File: src/rtl/sprite_hit_scheduler_pkg.sv
// Shared constants and types for the sprite hit scheduler slice.
// Sprite entries are packed {blX, blY, width, height}, 16 bits each.
package sprite_hit_scheduler_pkg;

    localparam int unsigned SPRITE_W          = 64;
    localparam int unsigned BLX_HI            = 63;
    localparam int unsigned BLX_LO            = 48;
    localparam int unsigned BLY_HI            = 47;
    localparam int unsigned BLY_LO            = 32;
    localparam int unsigned W_HI              = 31;
    localparam int unsigned W_LO              = 16;
    localparam int unsigned H_HI              = 15;
    localparam int unsigned H_LO              = 0;
    localparam int unsigned SCREEN_H_DEFAULT  = 480;

    typedef enum logic [1:0] {
        IDLE = 2'd0,
        SCAN = 2'd1,
        DONE = 2'd2
    } scanState_t;

endpackage

File: src/rtl/sprite_hit_scheduler_point_test.sv
// Combinational point-in-box test for one sprite entry.
// Converts the y-down pixel to y-up space and applies strict bounds on both axes.
module sprite_point_test
    import sprite_hit_scheduler_pkg::*;
#(
    parameter int unsigned SCREEN_H = SCREEN_H_DEFAULT
) (
    input  logic [SPRITE_W-1:0] entry,
    input  logic [15:0]         pixX,
    input  logic [15:0]         pixY,
    input  logic                enable,
    output logic                hit
);

    localparam logic [15:0] FLIP_H = 16'(SCREEN_H);

    logic [15:0] blX, blY, boxW, boxH, transY;
    logic [16:0] rightX, topY;

    always_comb begin
        blX    = entry[BLX_HI:BLX_LO];
        blY    = entry[BLY_HI:BLY_LO];
        boxW   = entry[W_HI:W_LO];
        boxH   = entry[H_HI:H_LO];
        // Wraps for pixY > SCREEN_H, which lands far above any box
        transY = FLIP_H - pixY;
        rightX = {1'b0, blX} + {1'b0, boxW};
        topY   = {1'b0, blY} + {1'b0, boxH};
        hit    = enable
              && (pixX > blX) && ({1'b0, pixX} < rightX)
              && (transY > blY) && ({1'b0, transY} < topY);
    end

endmodule

File: src/rtl/sprite_hit_scheduler.sv
// Scans the sprite table one entry per cycle through a single point tester,
// reporting the lowest-index enabled sprite that contains the requested pixel.
module sprite_hit_scheduler
    import sprite_hit_scheduler_pkg::*;
#(
    parameter int unsigned NUM_SPRITES = 4,
    parameter int unsigned IDX_W       = 2,
    parameter int unsigned SCREEN_H    = SCREEN_H_DEFAULT
) (
    input  logic                clock,
    input  logic                reset,
    input  logic                wr_en,
    input  logic [IDX_W-1:0]    wr_idx,
    input  logic [SPRITE_W-1:0] wr_data,
    input  logic                wr_enable,
    input  logic                req_valid,
    output logic                req_ready,
    input  logic [15:0]         req_x,
    input  logic [15:0]         req_y,
    output logic                rsp_valid,
    input  logic                rsp_ready,
    output logic                rsp_hit,
    output logic [IDX_W-1:0]    rsp_idx
);

    localparam logic [IDX_W-1:0] LAST_IDX = IDX_W'(NUM_SPRITES - 1);

    logic [SPRITE_W-1:0]    spriteTable [NUM_SPRITES];
    logic [NUM_SPRITES-1:0] spriteEn;
    scanState_t             state, stateNext;
    logic [15:0]            latchX, latchY;
    logic [IDX_W-1:0]       scanIdx;
    logic                   rspHitQ;
    logic [IDX_W-1:0]       rspIdxQ;
    logic [SPRITE_W-1:0]    curEntry;
    logic                   curEn;
    logic                   curHit;
    logic                   wrInRange;

    assign wrInRange = (32'(wr_idx) < NUM_SPRITES);

    always_ff @(posedge clock or posedge reset) begin
        if (reset) begin
            for (int unsigned i = 0; i < NUM_SPRITES; i++) begin
                spriteTable[i] <= '0;
            end
            spriteEn <= '0;
        end else if (wr_en && wrInRange) begin
            spriteTable[wr_idx] <= wr_data;
            spriteEn[wr_idx]    <= wr_enable;
        end
    end

    assign curEntry = spriteTable[scanIdx];
    assign curEn    = spriteEn[scanIdx];

    sprite_point_test #(
        .SCREEN_H (SCREEN_H)
    ) u_pointTest (
        .entry  (curEntry),
        .pixX   (latchX),
        .pixY   (latchY),
        .enable (curEn),
        .hit    (curHit)
    );

    always_ff @(posedge clock or posedge reset) begin
        if (reset) begin
            state <= IDLE;
        end else begin
            state <= stateNext;
        end
    end

    always_comb begin
        stateNext = state;
        req_ready = 1'b0;
        rsp_valid = 1'b0;
        unique case (state)
            IDLE: begin
                req_ready = 1'b1;
                if (req_valid) stateNext = SCAN;
            end
            SCAN: begin
                if (curHit || (scanIdx == LAST_IDX)) stateNext = DONE;
            end
            DONE: begin
                rsp_valid = 1'b1;
                if (rsp_ready) stateNext = IDLE;
            end
            default: stateNext = IDLE;
        endcase
    end

    always_ff @(posedge clock or posedge reset) begin
        if (reset) begin
            latchX  <= '0;
            latchY  <= '0;
            scanIdx <= '0;
            rspHitQ <= 1'b0;
            rspIdxQ <= '0;
        end else begin
            unique case (state)
                IDLE: begin
                    if (req_valid) begin
                        latchX  <= req_x;
                        latchY  <= req_y;
                        scanIdx <= '0;
                    end
                end
                SCAN: begin
                    if (curHit) begin
                        rspHitQ <= 1'b1;
                        rspIdxQ <= scanIdx;
                    end else if (scanIdx == LAST_IDX) begin
                        rspHitQ <= 1'b0;
                        rspIdxQ <= '0;
                    end else begin
                        scanIdx <= scanIdx + IDX_W'(1);
                    end
                end
                default: ;
            endcase
        end
    end

    assign rsp_hit = rspHitQ;
    assign rsp_idx = rspIdxQ;

endmodule

File: config.mk
export PLATFORM = ihp-sg13g2
export DESIGN_NAME = sprite_hit_scheduler
export DESIGN_NICKNAME = d
export VERILOG_FILES = /design/src/rtl/sprite_hit_scheduler_pkg.sv /design/src/rtl/sprite_hit_scheduler_point_test.sv /design/src/rtl/sprite_hit_scheduler.sv
export SDC_FILE = /design/constraint.sdc
export NUM_CORES = 1
export LEC_CHECK = 0
export BUFFER_PORTS_ARGS = -buffer_cell sg13g2_buf_2
export CAP_MARGIN = 20
export CORE_MARGIN = 17
export CORE_UTILIZATION = 40
export DETAILED_ROUTE_END_ITERATION = 16
export SLEW_MARGIN = 30
export SYNTH_ARGS = -nofsm -noshare
export SYNTH_HDL_FRONTEND = slang
export SYNTH_SLANG_ARGS = --single-unit
File: constraint.sdc
create_clock -name clock -period 7.7 [get_ports clock]
set_input_delay 0.385 -clock clock [delete_from_list [all_inputs] [get_ports clock]]
set_output_delay 0.385 -clock clock [all_outputs]
set_load 0.1 [all_outputs]
File: ihp-sg13g2_excerpts/config.mk
# Some lines of ihp-sg13g2/config.mk
# The design's config.mk overrides what is set with ?=.
export DONT_USE_CELLS += \
sg13g2_lgcp_1 \
sg13g2_sighold \
sg13g2_slgcp_1 \
sg13g2_dfrbp_2
export IO_PLACER_V ?= Metal2
export IO_PLACER_H ?= Metal3
export MIN_ROUTING_LAYER    ?= Metal2
export MAX_ROUTING_LAYER    ?= Metal5
File: ihp-sg13g2_excerpts/tech.lef
# Some lines of ihp-sg13g2/lef/sg13g2_tech.lef
LAYER Metal1
  TYPE ROUTING ;
  DIRECTION HORIZONTAL ;
  PITCH 0.42 ;
  WIDTH 0.16 ;
END Metal1
LAYER Metal2
  TYPE ROUTING ;
  DIRECTION VERTICAL ;
  PITCH 0.48 ;
  WIDTH 0.20 ;
END Metal2
LAYER Metal3
  TYPE ROUTING ;
  DIRECTION HORIZONTAL ;
  PITCH 0.42 ;
  WIDTH 0.20 ;
END Metal3
LAYER Metal4
  TYPE ROUTING ;
  DIRECTION VERTICAL ;
  PITCH 0.48 ;
  WIDTH 0.20 ;
END Metal4
LAYER Metal5
  TYPE ROUTING ;
  DIRECTION HORIZONTAL ;
  PITCH 0.42 ;
  WIDTH 0.20 ;
END Metal5
# Some lines of ihp-sg13g2/lef/sg13g2_stdcell.lef
SITE CoreSite
  CLASS CORE ;
  SIZE 0.48 BY 3.78 ;
END CoreSite
File: ihp-sg13g2_excerpts/setRC.tcl
# Some lines of ihp-sg13g2/setRC.tcl
# kohm/um and pF/um, for estimates until the routed wires are extracted.
set_layer_rc -layer Metal2 -resistance 2.53519E-03 -capacitance 1.69121E-04
set_layer_rc -layer Metal3 -resistance 1.54329E-03 -capacitance 1.82832E-04
set_layer_rc -layer Metal4 -resistance 6.31424E-04 -capacitance 1.66454E-04
set_layer_rc -layer Metal5 -resistance 6.84051E-04 -capacitance 8.57431E-05
set_wire_rc -signal -resistance 2.07259E-03 -capacitance 1.73072E-04
set_wire_rc -clock -resistance 2.48603E-03 -capacitance 1.44812E-04
File: ihp-sg13g2_excerpts/cells.lib
/* An excerpt, not the whole library; the values are those that the flow read. Cells: for some kinds
   of gate, the type with the most total area after synthesis of the first run. Some cells of the
   worst setup path after layout of the first run are included. Delay tables are given for some arcs
   of that path. Other cells, attributes and tables are omitted. */
/* ihp-sg13g2/lib/sg13g2_stdcell_typ_1p20V_25C.lib */
library (sg13g2_stdcell_typ_1p20V_25C) {
  delay_model : table_lookup;
  capacitive_load_unit (1,pf);
  leakage_power_unit : "1pW";
  time_unit : "1ns";
  voltage_unit : "1V";
  input_threshold_pct_fall : 50;
  input_threshold_pct_rise : 50;
  nom_temperature : 25;
  nom_voltage : 1.2;
  output_threshold_pct_fall : 50;
  output_threshold_pct_rise : 50;
  slew_lower_threshold_pct_fall : 20;
  slew_lower_threshold_pct_rise : 20;
  slew_upper_threshold_pct_fall : 80;
  slew_upper_threshold_pct_rise : 80;
  operating_conditions (sg13g2_stdcell_typ_1p20V_25C) {
    process : 1;
    temperature : 25;
    voltage : 1.2;
  }
  lu_table_template (TIMING_DELAY_7x7ds1) {
    variable_1 : input_net_transition;
    variable_2 : total_output_net_capacitance;
  }
  cell (sg13g2_a21oi_1) {
    area : 9.072;
    pin (Y) {
      direction : "output";
      function : "!((A1*A2)+B1)";
      timing () {
        related_pin : "A1";
        timing_sense : negative_unate;
        timing_type : combinational;
        cell_rise (TIMING_DELAY_7x7ds1) {
          index_1 ("0.0186, 0.0966, 0.174, 0.3294, 0.6408, 1.263, 2.5074");
          index_2 ("0.001, 0.0234, 0.039, 0.0648, 0.108, 0.18, 0.3");
          values ( \
            "0.0469102, 0.178703, 0.268736, 0.417645, 0.666346, 1.08112, 1.77306", \
            "0.0726478, 0.211162, 0.301619, 0.450773, 0.700058, 1.11469, 1.80719", \
            "0.0867366, 0.238452, 0.33006, 0.479457, 0.728737, 1.14493, 1.8359", \
            "0.104241, 0.286579, 0.384197, 0.536899, 0.787412, 1.20277, 1.8944", \
            "0.123357, 0.362764, 0.476565, 0.644055, 0.90416, 1.32262, 2.015", \
            "0.142695, 0.469674, 0.613915, 0.814119, 1.10644, 1.5496, 2.25152", \
            "0.167298, 0.610371, 0.806202, 1.06678, 1.42268, 1.93598, 2.69387" \
          );
        }
      }
    }
    pin (A1) {
      direction : "input";
      capacitance : 0.00301392;
      rise_capacitance : 0.00298592;
      fall_capacitance : 0.00304192;
    }
    pin (A2) {
      direction : "input";
      capacitance : 0.00304949;
      rise_capacitance : 0.00309582;
      fall_capacitance : 0.00300316;
    }
    pin (B1) {
      direction : "input";
      capacitance : 0.00287829;
      rise_capacitance : 0.0029488;
      fall_capacitance : 0.00280779;
    }
  }
  cell (sg13g2_buf_1) {
    area : 7.2576;
    cell_leakage_power : 110.317;
    pin (X) {
      direction : "output";
      function : "A";
    }
    pin (A) {
      direction : "input";
      capacitance : 0.00226339;
      rise_capacitance : 0.00229273;
      fall_capacitance : 0.00223405;
    }
  }
  cell (sg13g2_dfrbpq_1) {
    area : 48.9888;
    cell_leakage_power : 510.516;
    pin (Q) {
      direction : "output";
      function : "IQ";
    }
    pin (CLK) {
      direction : "input";
      capacitance : 0.00276968;
      rise_capacitance : 0.00296935;
      fall_capacitance : 0.00253673;
    }
    pin (D) {
      direction : "input";
      capacitance : 0.00141962;
      rise_capacitance : 0.00140953;
      fall_capacitance : 0.00142972;
    }
    pin (RESET_B) {
      direction : "input";
      capacitance : 0.00508666;
      rise_capacitance : 0.00509659;
      fall_capacitance : 0.00507838;
    }
    ff (IQ,IQN) {
      clear : "RESET_B'";
      clocked_on : "CLK";
      next_state : "D";
    }
  }
  cell (sg13g2_mux2_1) {
    area : 18.144;
    cell_leakage_power : 246.339;
    pin (X) {
      direction : "output";
      function : "(!S*A0)+(S*A1)";
    }
    pin (A0) {
      direction : "input";
      capacitance : 0.00278055;
      rise_capacitance : 0.00282301;
      fall_capacitance : 0.00273808;
    }
    pin (A1) {
      direction : "input";
      capacitance : 0.00288461;
      rise_capacitance : 0.0029269;
      fall_capacitance : 0.00284232;
    }
    pin (S) {
      direction : "input";
      capacitance : 0.00505031;
      rise_capacitance : 0.00509659;
      fall_capacitance : 0.00500403;
    }
  }
  cell (sg13g2_o21ai_1) {
    area : 9.072;
    cell_leakage_power : 126.64;
    pin (Y) {
      direction : "output";
      function : "!((A1+A2)*B1)";
      timing () {
        related_pin : "A2";
        timing_sense : negative_unate;
        timing_type : combinational;
        cell_rise (TIMING_DELAY_7x7ds1) {
          index_1 ("0.0186, 0.0966, 0.174, 0.3294, 0.6408, 1.263, 2.5074");
          index_2 ("0.001, 0.0234, 0.039, 0.0648, 0.108, 0.18, 0.3");
          values ( \
            "0.0584838, 0.216364, 0.323736, 0.501108, 0.797254, 1.29094, 2.11355", \
            "0.0878974, 0.251992, 0.359716, 0.537206, 0.834034, 1.32767, 2.1505", \
            "0.108542, 0.286795, 0.394957, 0.572486, 0.869307, 1.3633, 2.186", \
            "0.138326, 0.351492, 0.466028, 0.646014, 0.942668, 1.43697, 2.25916", \
            "0.182284, 0.454787, 0.590403, 0.787454, 1.09313, 1.58775, 2.4096", \
            "0.246029, 0.602823, 0.773941, 1.01491, 1.36082, 1.8818, 2.7062", \
            "0.341258, 0.812032, 1.03885, 1.34698, 1.78162, 2.39048, 3.28783" \
          );
        }
      }
    }
    pin (A1) {
      direction : "input";
      capacitance : 0.00337155;
      rise_capacitance : 0.00346418;
      fall_capacitance : 0.00327892;
    }
    pin (A2) {
      direction : "input";
      capacitance : 0.0033406;
      rise_capacitance : 0.00352754;
      fall_capacitance : 0.00315366;
    }
    pin (B1) {
      direction : "input";
      capacitance : 0.00320963;
      rise_capacitance : 0.00329962;
      fall_capacitance : 0.00311964;
    }
  }
  cell (sg13g2_xnor2_1) {
    area : 14.5152;
    cell_leakage_power : 194.767;
    pin (Y) {
      direction : "output";
      function : "!(A^B)";
    }
    pin (A) {
      direction : "input";
      capacitance : 0.00562179;
      rise_capacitance : 0.00565498;
      fall_capacitance : 0.0055886;
    }
    pin (B) {
      direction : "input";
      capacitance : 0.00508831;
      rise_capacitance : 0.00510961;
      fall_capacitance : 0.00506701;
    }
  }
}
### Cells and area after synthesis of the first run, for the excerpt's cell types

Instances and area:

| cell type | count | total area (um^2) |
|---|---|---|
| dfrbpq_1 | 299 | 14647.7 |
| mux2_1 | 298 | 5406.9 |
| buf_1 | 105 | 762.0 |
| o21ai_1 | 69 | 626.0 |
| xnor2_1 | 42 | 609.6 |
| a21oi_1 | 51 | 462.7 |
| types not in the excerpt (33) | 618 | 8075.1 |
| total | 1482 | 30590.0 |

### Cell delays on the worst setup path of the routed design of the first run

Extracted parasitics: loads include the wires, and delays are computed at the effective capacitance, not at the whole load.

| start of the path | value |
|---|---|
| path type | register to register |
| clock arrival at the launching flip-flop | 0.3214 ns |

Arcs:

| cell type | timing arc | transitions | input wire delay (ns) | input slew (ns) | load (pF) | arc delay (ns) | output arrival (ns) |
|---|---|---|---|---|---|---|---|
| dfrbpq_1 | CLK->Q | rise->rise | 0.0000 | 0.0271 | 0.0768 | 0.3728 | 0.6942 |
| buf_1 | A->X | rise->rise | 0.0026 | 0.3138 | 0.0709 | 0.3307 | 1.0275 |
| buf_1 | A->X | rise->rise | 0.0018 | 0.2927 | 0.1020 | 0.4120 | 1.4413 |
| mux4_1 | S0->X | rise->fall | 0.0004 | 0.4173 | 0.0300 | 0.4096 | 1.8513 |
| a22oi_1 | A2->Y | fall->rise | 0.0008 | 0.1230 | 0.0042 | 0.1172 | 1.9693 |
| o21ai_1 | A1->Y | rise->fall | 0.0000 | 0.0871 | 0.0252 | 0.1794 | 2.1488 |
| a21oi_1 | A1->Y | fall->rise | 0.0004 | 0.1611 | 0.0296 | 0.2704 | 2.4195 |
| nor3_1 | B->Y | rise->fall | 0.0001 | 0.2704 | 0.0068 | 0.1120 | 2.5317 |
| nor4_2 | B->Y | fall->rise | 0.0001 | 0.0760 | 0.0313 | 0.3074 | 2.8392 |
| nor2_2 | B->Y | rise->fall | 0.0004 | 0.3118 | 0.0046 | 0.0732 | 2.9129 |
| a221oi_1 | B1->Y | fall->rise | 0.0000 | 0.0579 | 0.0058 | 0.1526 | 3.0655 |
| a221oi_1 | A1->Y | rise->fall | 0.0001 | 0.1426 | 0.0197 | 0.1971 | 3.2627 |
| a221oi_1 | B2->Y | fall->rise | 0.0004 | 0.1655 | 0.0078 | 0.2180 | 3.4811 |
| nand3_1 | B->Y | rise->fall | 0.0001 | 0.1698 | 0.0040 | 0.1166 | 3.5978 |
| a221oi_1 | B2->Y | fall->rise | 0.0000 | 0.0741 | 0.0137 | 0.2417 | 3.8395 |
| nand3_1 | B->Y | rise->fall | 0.0002 | 0.2304 | 0.0079 | 0.1572 | 3.9969 |
| o21ai_1 | A2->Y | fall->rise | 0.0001 | 0.1097 | 0.0048 | 0.1200 | 4.1170 |
| and3_2 | A->X | rise->rise | 0.0000 | 0.0941 | 0.0100 | 0.1631 | 4.2802 |
| a21o_2 | A1->X | rise->rise | 0.0001 | 0.0470 | 0.0256 | 0.1414 | 4.4216 |
| mux2_1 | S->X | rise->fall | 0.0004 | 0.0672 | 0.0048 | 0.1707 | 4.5927 |
| a22oi_1 | B1->Y | fall->rise | 0.0000 | 0.0412 | 0.0023 | 0.0736 | 4.6663 |

| at the end point | value |
|---|---|
| arrival | 4.6664 ns |
| required time | 7.8853 ns |
| slack | 3.2189 ns |

==> results.md, run 1 <==
Global route:
- The total grt overflow is 0.
- The pin count of the biggest net entering global routing is 9.
- The via count of the first global-routing pass was 12.1k.
- The first global-routing pass estimated 86,100 um of wire.
- For this run, the total global-route usage over all layers was measured as 0.0746.
- The initial antenna violation count is 0.

Logic synthesis:
- The number of distinct library cell variants in the gate-level netlist after synthesis is 39.
- The total nets after synthesis is 1,586.
- The post-synthesis instance total is 1,482.
- In the post-synthesis netlist, the biggest area contributors are sg13g2_dfrbpq_1 (48%), sg13g2_mux2_1 (18%), sg13g2_mux4_1 (8.1%).
- The cell accounting for the most synthesized area is sg13g2_dfrbpq_1.
- The average instance in the mapped netlist occupies 20.6 um2.
- Of the post-synthesis cell area, the dominant cell type holds 0.479.
- Synthesis inferred 299 register bits.
- The synthesized area is 30,600 um2.
- The warning count from the yosys run is 1.
- The sequential cell area fraction in the yosys report is 0.479.

Clocking:
- The number of buffers created by CTS is 47.
- The CTS tree is done.
- CTS built an H-tree with a depth of 3.
- The root buffer cell is sg13g2_buf_8.
- Clock latency on the worst-skew pair, taken at its later pin, is 320 ps.
- The maximum root-to-sink buffer count is 3.
- The number of hold-repair buffers added at the cts stage is 0.
- Once the clock tree was built, the setup fixing pass inserted 0 buffers.
- The number of gates resized after CTS was 0.
- The CTS sink count is 299.
- The clock input transition at the sequential cells of the worst setup and hold paths is 30 ps.

STA:
- The transition time at the pin with the least slew margin is 772 ps.
- Setup repair after global routing left no endpoint under its margin.
- On the final layout, the worst clock skew is 10.9 ps.
- The final critical delay including setup and external delays is 4480 ps.
- The worst slew margin relative to its limit is 0.692.
- The final hold violation count is 0.
- The count of pins over their slew limit came to 0.
- Setup violations remaining at the end of the flow were counted as 0.
- The highest achievable clock rate is 223 MHz.
- Of the available clock period, the critical path in the final layout requires 0.582.
- In the final timing run, aggregate negative setup slack is 0 ps.
- The worst path meets setup with 3220 ps of slack.
- The max-fanout violation count is 0.

Die:
- The initial standard-cell utilization of the core is 0.407.
- After floorplanning, the core was divided into 72 placement rows.
- The die covers 96,400 um2.
- The region available for standard cell placement spans 75,100 um2.
- The flow inserted 0 tap cells.
- The chip width is 311 um.
- The top-level port count is 109.
- The vertical die dimension is 311 um.

Routing:
- The post-detailed-routing wire length is 56,000 um.
- The first TritonRoute pass finished after 5 iterations.
- The detailed router placed 11.4k vias in this run.
- The post-detailed-route DRC marker count is 0.
- After detailed routing, the average wire length per cell comes to 34.8 um.
- The first routing iteration left 682 violations.
- The residual antenna-violating net count after detailed routing is 0.
- Dividing the detail-routed via count by the number of cells gives 7.11.

Placement:
- The post-place setup slack is 3190 ps.
- The count of port buffers added during placement is 108.
- At the end of routability-driven placement, the weighted congestion stood at 0.485.
- The half-perimeter wire length after placement is 43,200 um.

Worst setup path:
- The required time at the endpoint of the critical path is 7890 ps.
- STA classifies the critical path endpoint as a flop.
- Of all nets on the critical path, the largest fanout is 8.
- The critical path data arrival time is 4670 ps.
- The start-to-end type of the worst setup path is reg2reg.
- The number of cells on the worst reg-to-reg path is 20.
- STA classifies the critical path startpoint as a flop.

Power:
- The power per unit of standard cell area is 219 nW/um2.
- After layout, the design draws a total of 7200 uW.
- The peak ir drop on the vdd network is 4.61 mV.
- The static leakage power is 2.87 uW.

Layout:
- The area overhead of the layout relative to synthesis is 7.66%.
- In the final layout, the multi-input gates occupy 14,100 um2.
- The final-layout fill cell count is 4,290.
- At the end of the flow, the number of nets in the layout was 1,711.
- The final cell utilization of the core is 0.438.
- 0 antenna diodes ended up in the layout.
- The fraction of final layout cells with drive strength greater than 1 is 0.106.
- The area of all sequential standard cells is 14,600 um2.

Worst hold path:
- The number of cells on the worst hold path is 2.
- The type of the worst min-delay path is in2reg.

Run:
- Max-cap violations in this run came to 0.

Run status:
- The run finished with clean final reports.
## flip-flops by register name (all words and copies together), names as in the netlist
name         count
latchX          16
latchY          16
rsp_hit          1
rsp_idx          2
scanIdx          2
spriteEn         4
spriteTable    256
state            2
## where the power goes
part           total [uW]  switching (uW)  internal [uW]
combinational        3150            1690           1460
sequential           2730             194           2540
clock                1320             461            856
## cell usage after synthesis (all sizes together)
cell type and number:
a221oi 23, mux2 298, a21o 24, nand2b 26, nor4 12, nand2 62, xor2 20, mux4 65
buf 158, inv 44, a22oi 21, nor2b 21, and3 11, nand3b 5, and2 27, nor2 72
a21oi 53, dfrbpq 299, nand3 40, or3 5, or2 22, nand4 19, and4 4, or4 7
nor3 33, xnor2 42, o21ai 69
## worst max-delay path, cell delays in order, from the launching register on
cell	delay, ps
sg13g2_dfrbpq_1	370
sg13g2_buf_1	330
sg13g2_buf_1	410
sg13g2_mux4_1	410
sg13g2_a22oi_1	120
sg13g2_o21ai_1	180
sg13g2_a21oi_1	270
sg13g2_nor3_1	110
sg13g2_nor4_2	310
sg13g2_nor2_2	70
sg13g2_a221oi_1	150
sg13g2_a221oi_1	200
sg13g2_a221oi_1	220
sg13g2_nand3_1	120
sg13g2_a221oi_1	240
sg13g2_nand3_1	160
sg13g2_o21ai_1	120
sg13g2_and3_2	160
sg13g2_a21o_2	140
sg13g2_mux2_1	170
sg13g2_a22oi_1	70
## final cells by class
cell class,instances,area share
Timing Repair Buffer,234,0.0575
Multi-Input combinational cell,981,0.427
Inverter,44,0.00733
Sequential cell,299,0.445
Clock buffer,50,0.0629
## routing by layer
layer | share of wire | vias to the layer above | global-route usage | wire length, um
Metal5 | 0.00029 | - | 0 | 16
Metal3 | 0.46 | 199 | 0.124 | 26000
Metal4 | 0.020 | 3 | 0.000395 | 1140
Metal2 | 0.51 | 5407 | 0.179 | 28800
Metal1 | - | 5827 | - | -
## path summary, 6_finish.rpt
kind | from | to | slack [ps]
hold / removal | req_y[11] | latchY[11] | 260
setup / recovery | scanIdx[0] | rsp_idx[0] | 3220
max in group asynchronous | reset | latchY[11] | 6070
setup reg to reg | scanIdx[0] | rsp_idx[0] | 3220
hold reg to reg | rsp_hit | rsp_hit | 310
min in group asynchronous | reset | spriteTable[206] | 500
## placed cells by master, fill, tap and decap left out, drive strengths merged, types with 7 or more instances in the layout
cell type	instances
nor2b	21
nand3	40
nor4	12
nor2	72
xnor2	42
a21o	24
mux4	65
a21oi	53
nand2b	26
o21ai	69
nand2	62
nor3	33
inv	44
a221oi	23
mux2	298
a22oi	21
and2	27
buf	284
or2	22
and3	11
dfrbpq	299
xor2	20
nand4	19
or4	7
## per-stage QoR
stage               hold WS (ps)  cell area (um2)  std cells
finish                       257            32900       1608
floorplan                    299            30600       1482
global route                 199            32900       1608
global placement             308            30900       1558
CTS                          206            32900       1608
detailed placement           308            30900       1558
## logic make-up after synthesis
kind of cell / share of synthesized area
compound gates: 0.0649
simple gates: 0.108
mux: 0.258
flops: 0.479
buf+inv: 0.0609
xor+xnor: 0.0294
Note: power is estimated with default switching activity, not from simulation.
==> run 2, diff against run 1 <==
==> constraint.sdc (replaced) <==
create_clock -name clock -period 4.48 [get_ports clock]
set_input_delay 0.224 -clock clock [delete_from_list [all_inputs] [get_ports clock]]
set_output_delay 0.224 -clock clock [all_outputs]
set_load 0.1 [all_outputs]
==> run 2 against run 1 <==
  * Die area is the same
  * Hold slack lost 170 ps
  * Power grew 72%
  * Global-route usage is essentially flat
  * Count of clock-buffer cells in the layout is the same
  * Critical path depth is the same
  * Sequential power grew 72%
  * Final area is essentially flat
  * Routed wire length shrank 0.47%
  * Critical path type unchanged
  * Largest cell class unchanged
  * Largest power group unchanged
==> results.md, run 2 (synthesized netlist as in run 1, its figures left out) <==
Global route:
- The pin count of the biggest net entering global routing is 9.
- The first global-routing pass estimated 86,800 um of wire.
- The total grt overflow is 0.
- The all-layer global routing usage is 0.0749.
- The via count of the first global-routing pass is 12.5k.
- The initial antenna violation count came to 0.

STA:
- The final setup violation count is 0.
- The worst-case clock skew is 14.5 ps.
- The worst slew margin relative to its limit is 0.662.
- Setup repair after global routing left no endpoint under its margin.
- The max-fanout violation count came to 0.
- The final hold violation count came to 0.
- Of the available clock period, the critical path in the final layout requires 0.891.
- The highest achievable clock rate is 250 MHz.
- The final critical delay including setup and external delays is 3990 ps.
- The sum of negative setup slack is 0 ps.
- The transition time at the pin with the least slew margin is 847 ps.
- The count of pins over their slew limit is 0.

Clocking:
- The maximum root-to-sink buffer count is 3.
- The CTS tree is done.
- The clock net in this run drives a total of 299 sinks.
- The clock input transition at the sequential cells of the worst setup and hold paths is 30 ps.
- Counting the buffers created by CTS gives 47.
- The clock reaches the later pin of the worst-skew pair after 320 ps.
- After clock tree synthesis, the repair step resized 0 gates.
- The number of post-CTS setup repair buffers is 0.
- CTS built an H-tree with a depth of 3.
- The number of hold-repair buffers added at the cts stage is 0.
- Clock tree synthesis selected as its root buffer the cell sg13g2_buf_8.

Layout:
- The register with the most flip-flops in the layout has 256 of them.
- In the layout the commonest cells are sg13g2_dfrbpq_1 (299), sg13g2_mux2_1 (298), sg13g2_buf_1 (123), sg13g2_buf_2 (113), sg13g2_nor2_1 (70).
- The finished layout holds 1,610 standard cells, fillers aside.
- The final-layout fill cell count is 4,288.
- From synthesis to final layout, the design area changed by 7.75%.
- At the end of the flow, the number of nets in the layout was 1,713.
- The total inserted antenna cells is 0.
- Leaving out fill and tap cells, the most frequent cell in the layout is sg13g2_dfrbpq_1.
- The largest register by flop count is spriteTable.
- In the final layout, the share of cells above drive strength 1 is 0.109.
- In the final layout, the registers with the most flip-flops are spriteTable (256), latchX (16), latchY (16).

Power:
- The sequential share of power is 0.379.
- The switching power is 4050 uW.
- The static leakage power is 2.87 uW.
- In this run the power density over the cells is 376 nW/um2.
- The peak ir drop on the vdd network is 10.1 mV.
- Of the total power, the clock network draws 0.183.
- The internal power is 8340 uW.
- The combinational cell fraction of total power is 0.439.
- Of the total power, the share spent switching nets is 0.327.

Routing:
- In the routed design, unresolved DRC markers number 0.
- The post-detailed-routing wire length is 55,800 um.
- The length of the first detailed-routing pass in iterations is 5.
- The wire length the detailed router placed on Metal2 is 29,000 um.
- The average routed wire per standard cell is 34.6 um.
- Detailed routing placed a total of 944 um of wire on Metal4.
- The number of DRC violations after detailed-routing iteration 0 is 547.
- In this run the remaining antenna-violating nets after routing total 0.
- The detailed-route vias per instance is 7.14.
- The number of vias after detailed routing is 11.5k.
- The top layer used by detailed routing is Metal4.
- In the detailed route, the total length drawn on Metal3 is 25,800 um.

Run status:
- The flow ran to the end, and the final reports show no timing, DRC or antenna violations.

Placement:
- Once placement completed, the tool counted placed cells totaling 1,560.
- In this run the tool buffered the top-level ports with 108 buffer cells.
- At the end of routability-driven placement, the weighted congestion stood at 0.492.
- The HPWL after detailed placement is 43,300 um.

Worst setup path:
- The start-to-end type of the worst setup path is reg2reg.
- The critical path goes through buf_1, buf_1, mux4_1, a22oi_1, o21ai_1, o21ai_1, a21oi_1, or4_1, o21ai_1, nand2_1, a21oi_1, xnor2_1, a22oi_1, nand3_1, nand4_1, nand4_1, a21o_1, a21o_2, mux2_1, a22oi_1.
- The required time at the endpoint of the critical path is 4680 ps.
- The startpoint class of the critical path is a flop.
- STA puts the critical path data arrival time at 4190 ps.
- The slowest library cell on the worst path is sg13g2_mux4_1.
- In this run the worst path has a maximum fanout of 8.
- The worst setup path is captured at a flop.
- The largest stage delay on the critical path is 420 ps.

Worst hold path:
- The type of the worst min-delay path is in2reg.

Run:
- The tool flagged a number of max-cap violations equal to 0.

Die:
- The top-level port count is 109.
- The number of standard-cell rows in the floorplan is 72.
- The die is 311 um tall.
- For this configuration, the core starts out at a cell density of 0.407.
- The area of the core region is 75,100 um2.
- For this floorplan the total number of well-tap instances is 0.
- The total die area is 96,400 um2.
- The die is 311 um wide.
-- run 2: worst paths after layout --
check,cells after the start,slack [ps],start,endpoint
max,20,490,scanIdx[0],rsp_idx[0]
min,3,90,rsp_ready,state[1]
max reg2reg,20,490,scanIdx[0],rsp_idx[0]
min reg2reg,1,310,spriteTable[81],spriteTable[81]
max in group asynchronous,8,2940,reset,spriteTable[35]
min in group asynchronous,2,160,reset,spriteTable[205]
-- run 2: metal layers --
layer   vias to the layer above  track usage
Metal1                     5841            -
Metal5                        -            0
Metal3                      191        0.126
Metal4                        0            0
Metal2                     5467        0.179
-- run 2: stage by stage --
stage	hold WS [ps]	util	setup slack [ps]	total power (uW)	area (um2)
finish	88.9	0.439	487	12400	33000
CTS	57.4	0.439	430	12400	33000
global route	49.1	0.439	131	13100	33000
floorplan	299	-	1290	9620	30600
global placement	308	0.411	550	9990	30900
detailed placement	309	0.411	455	10100	30900
-- run 2: final cells by class --
class / count / area, um2 / area share
timing repair buffer: 236 / 1920 / 0.0582
clock buffer: 50 / 2070 / 0.0629
multi-input combinational: 981 / 14100 / 0.427
inverter: 44 / 243 / 0.00738
sequential: 299 / 14600 / 0.444
-- run 2: worst max-delay path, delay by kind of cell (launching register included) --
kind            cells  cell delay, ps
flops               1             350
mux                 2             560
compound gates     10            1300
buf+inv             2             690
simple gates        5             860
xor+xnor            1              90
-- run 2: power groups by stage --
stage / registers [uW] / logic, uW / clock network, uW
detailed placement: 4730 / 5390 / 0
CTS: 4700 / 5420 / 2270
floorplan: 4570 / 5050 / 0
global placement: 4720 / 5280 / 0
global route: 4750 / 6000 / 2370
finish: 4700 / 5440 / 2260
==> run 3, diff against run 2 <==
--- a/config.mk
+++ b/config.mk
@@ -5,6 +5,7 @@
 export SDC_FILE = /design/constraint.sdc
 export NUM_CORES = 1
 export LEC_CHECK = 0
+export ABC_AREA = 1
 export BUFFER_PORTS_ARGS = -buffer_cell sg13g2_buf_2
 export CAP_MARGIN = 20
 export CORE_MARGIN = 17
==> run 3 against run 2 <==
  * Setup slack better by 340 ps
  * Clock power is essentially flat
  * Hold slack got worse by 2.4 ps
  * Register-to-register slack improved by 340 ps
  * Cell count rose by 36%
  * Synthesized area shrank 5.5%
  * Sequential share of layout area up 1.2 points
  * Flip-flop and latch count did not move
  * Via count increased by 17%
  * Count of clock-buffer cells in the layout unchanged
  * Clock skew fell by 3.5 ps
==> results.md, run 3 <==
Power:
- Of the total power, the share spent switching nets is 0.303.
- The internal power is 6950 uW.
- The combinational cell fraction of total power is 0.323.
- The worst-case IR drop observed on VDD is 5.93 mV.
- Of the total power, registers draw 0.450.
- Summed over all cells, the static leakage comes to 2.60 uW.
- The switching power is 3030 uW.
- For this design the ratio of total power to cell area is 311 nW/um2.
- The share of total power dissipated in the clock network is 0.227.

Worst setup path:
- The buffering stage count on the worst path with inverters included is 3.
- The startpoint class of the critical path is a flop.
- The start-to-end type of the worst setup path is reg2reg.
- Along the worst path, the maximum fanout reaches 8.
- The kind of end point of the critical path is a flop.
- The most numerous cell type found on the critical path is sg13g2_nand2_2.
- The largest stage delay on the critical path is 380 ps.
- The critical path data arrival time is 3850 ps.
- Among cell families on the critical path, the largest total delay comes from simple AND/OR/NAND/NOR gates.
- The required time at the endpoint of the critical path is 4680 ps.
- For this design, the slowest cell found on the critical path is sg13g2_nor2_1.

Placement:
- Buffers placed on the I/O ports in this run total 108.
- The global placer's final weighted congestion is 0.473.
- The half-perimeter wire length after placement is 47,100 um.
- In this run the cell area measured after placement is 30,000 um2.
- The post-place setup slack is 869 ps.

STA:
- The clock arrives with 10.9 ps of skew.
- The max-fanout violation count is 0.
- The sum of negative setup slack is 0 ps.
- The final hold violation count came to 0.
- The worst slew margin relative to its limit is 0.742.
- After layout, the minimum clock period comes to 3660 ps.
- The count of pins over their slew limit came to 0.
- The highest achievable clock rate is 273 MHz.
- Setup slack closes at 823 ps.
- Of the available clock period, the critical path in the final layout requires 0.816.
- The final setup violation count is 0.
- The transition time at the pin with the least slew margin is 647 ps.
- Setup repair after global routing left no endpoint under its margin.

Clocking:
- The root buffer cell is sg13g2_buf_8.
- Hold repair after CTS inserted 0 buffers.
- Clock latency on the worst-skew pair, taken at its later pin, is 320 ps.
- The number of buffers created by CTS is 47.
- The clock input transition at the sequential cells of the worst setup and hold paths is 30 ps.
- The number of post-CTS setup repair buffers is 0.
- Once the clock tree was built, the resizer swapped 0 gates to a different size.
- The CTS sink count is 299.
- The clock passes through at most 3 buffers.
- TritonCTS built the clock tree.
- CTS built an H-tree with a depth of 3.

Die:
- The area of the core region is 71,000 um2.
- The total die area is 91,700 um2.
- The top-level port count is 109.
- The initial utilization of the core area, before any placement, comes to 0.407.
- The chip width is 303 um.
- The vertical die dimension is 303 um.
- The number of standard-cell rows in the floorplan is 70.
- Tap insertion was completed with 0 tapcells.

Routing:
- The first routing iteration left 658 violations.
- In the routed layout, each cell is associated on average with a via count of 6.17.
- The residual antenna-violating net count after detailed routing is 0.
- The post-detailed-routing wire length is 59,600 um.
- The first detailed-routing pass ran for 4 iterations.
- The post-detailed-route DRC marker count is 0.
- The average routed wire per standard cell is 27.3 um.
- The number of vias after detailed routing is 13.5k.

Layout:
- In the final layout, the registers with the most flip-flops are spriteTable (256), latchX (16), latchY (16).
- In the layout the commonest cells are sg13g2_nand2_1 (451), sg13g2_dfrbpq_1 (299), sg13g2_o21ai_1 (287), sg13g2_buf_1 (181), sg13g2_nor2_1 (179).
- Of the cells placed in the final design, the portion with a size suffix greater than 1 is 0.0940.
- The total non-filler cell area in the finished layout is 32,100 um2.
- The number of antenna diodes in the final layout is 0.
- The area overhead of the layout relative to synthesis is 11.0%.
- The number of flip-flops in the largest register is 256.
- The largest register by flop count is spriteTable.
- Leaving out fill and tap cells, the most frequent cell in the layout is sg13g2_nand2_1.
- In the final design database the tool counted 2,285 nets.
- The final cell utilization of the core is 0.452.

Logic synthesis:
- sg13g2_dfrbpq_1 takes more of the synthesized area than any other cell.
- Counting flops and latches in the post-synthesis netlist gives 299.
- The synthesized area per cell is 14.8 um2.
- By area the synthesized netlist is led by sg13g2_dfrbpq_1 (51%), sg13g2_nand2_1 (11%), sg13g2_o21ai_1 (9.0%).
- The synthesized area is 28,900 um2.
- In the synthesized netlist, the number of instances is 1,960.
- The sequential cell area fraction in the yosys report is 0.507.
- The number of nets handed over by synthesis was 2,064.
- The dominant register cell in the synthesized netlist is sg13g2_dfrbpq_1.
- The synthesized netlist contains 34 unique library cells.
- The dominant cell by count in the synthesized netlist is sg13g2_nand2_1.
- The commonest cells after synthesis are sg13g2_nand2_1 (451), sg13g2_dfrbpq_1 (299), sg13g2_o21ai_1 (287), sg13g2_nor2_1 (179), sg13g2_inv_1 (168).
- The share of synthesized area in the top cell type comes to 0.507.
- The warning count from the yosys run is 1.

Global route:
- The initial antenna violation count is 0.
- The first global-routing pass estimated 93,300 um of wire.
- The total grt overflow is 0.
- Entering global routing, the biggest net connects 9 pins.
- The via count of the first global-routing pass is 14.0k.
- The all-layer global routing usage is 0.0842.

Run status:
- The flow ran to the end, and the final reports show no timing, DRC or antenna violations.

Run:
- The max-capacitance violation count is 0.

Worst hold path:
- The type of the worst min-delay path is in2reg.
## run 3: logic make-up (layout without fill, tap and decap cells)
| logic type | count (synthesis) | in the layout | synth area share |
|---|---|---|---|
| AO/OA/AOI/OAI | 412 | 412 | 0.139 |
| XOR/XNOR | 22 | 22 | 0.0110 |
| flip-flops | 299 | 299 | 0.507 |
| AND/OR/NAND/NOR | 901 | 901 | 0.247 |
| buffers and inverters | 290 | 512 | 0.0748 |
| multiplexers | 36 | 36 | 0.0226 |
## run 3: path summary, 6_finish.rpt
check | startpoint | to | slack, ps | cells past startpoint
max | scanIdx[0] | rsp_idx[0] | 820 | 32
min | req_y[14] | latchY[14] | 90 | 3
max reg2reg | scanIdx[0] | rsp_idx[0] | 820 | 32
min reg2reg | spriteTable[239] | spriteTable[239] | 280 | 2
max in group asynchronous | reset | spriteTable[174] | 2910 | 7
min in group asynchronous | reset | spriteTable[48] | 210 | 2
## run 3: power by group through the flow
stage                     combinational (uW)  clock [uW]  sequential [uW]
after floorplan                         2560           0             4490
after CTS                               3210        2280             4490
after detailed placement                3190           0             4510
after global placement                  3140           0             4510
after global routing                    3630        2380             4540
final                                   3220        2270             4490
## run 3: area by class of cell
class | count | area (um2)
Fill cell | 4307 | 38900
Sequential cell | 299 | 14600
Multi-Input combinational cell | 1371 | 12100
Timing Repair Buffer | 290 | 2300
Clock buffer | 50 | 2070
Inverter | 172 | 976
## run 3: worst min-delay path, stage by stage
cell	delay [ps]
sg13g2_buf_2	60
sg13g2_nor2_1	60
sg13g2_a21oi_1	40
## run 3: stage by stage
stage / hold slack (ps) / power (uW) / std cells
2_1_floorplan: 266 / 7050 / 1960
4_1_cts: 44.2 / 9980 / 2182
3_3_place_gp: 276 / 7660 / 2132
3_5_place_dp: 279 / 7710 / 2132
5_1_grt: 12.7 / 10500 / 2182
6_report: 86.6 / 9980 / 2182
## run 3: metal layers
layer	global-route usage	wire length (um)	vias to the layer above
Metal3	0.148	28900	195
Metal4	0.000831	1300	0
Metal5	0	0	-
Metal2	0.192	29400	6212
Metal1	-	-	7059
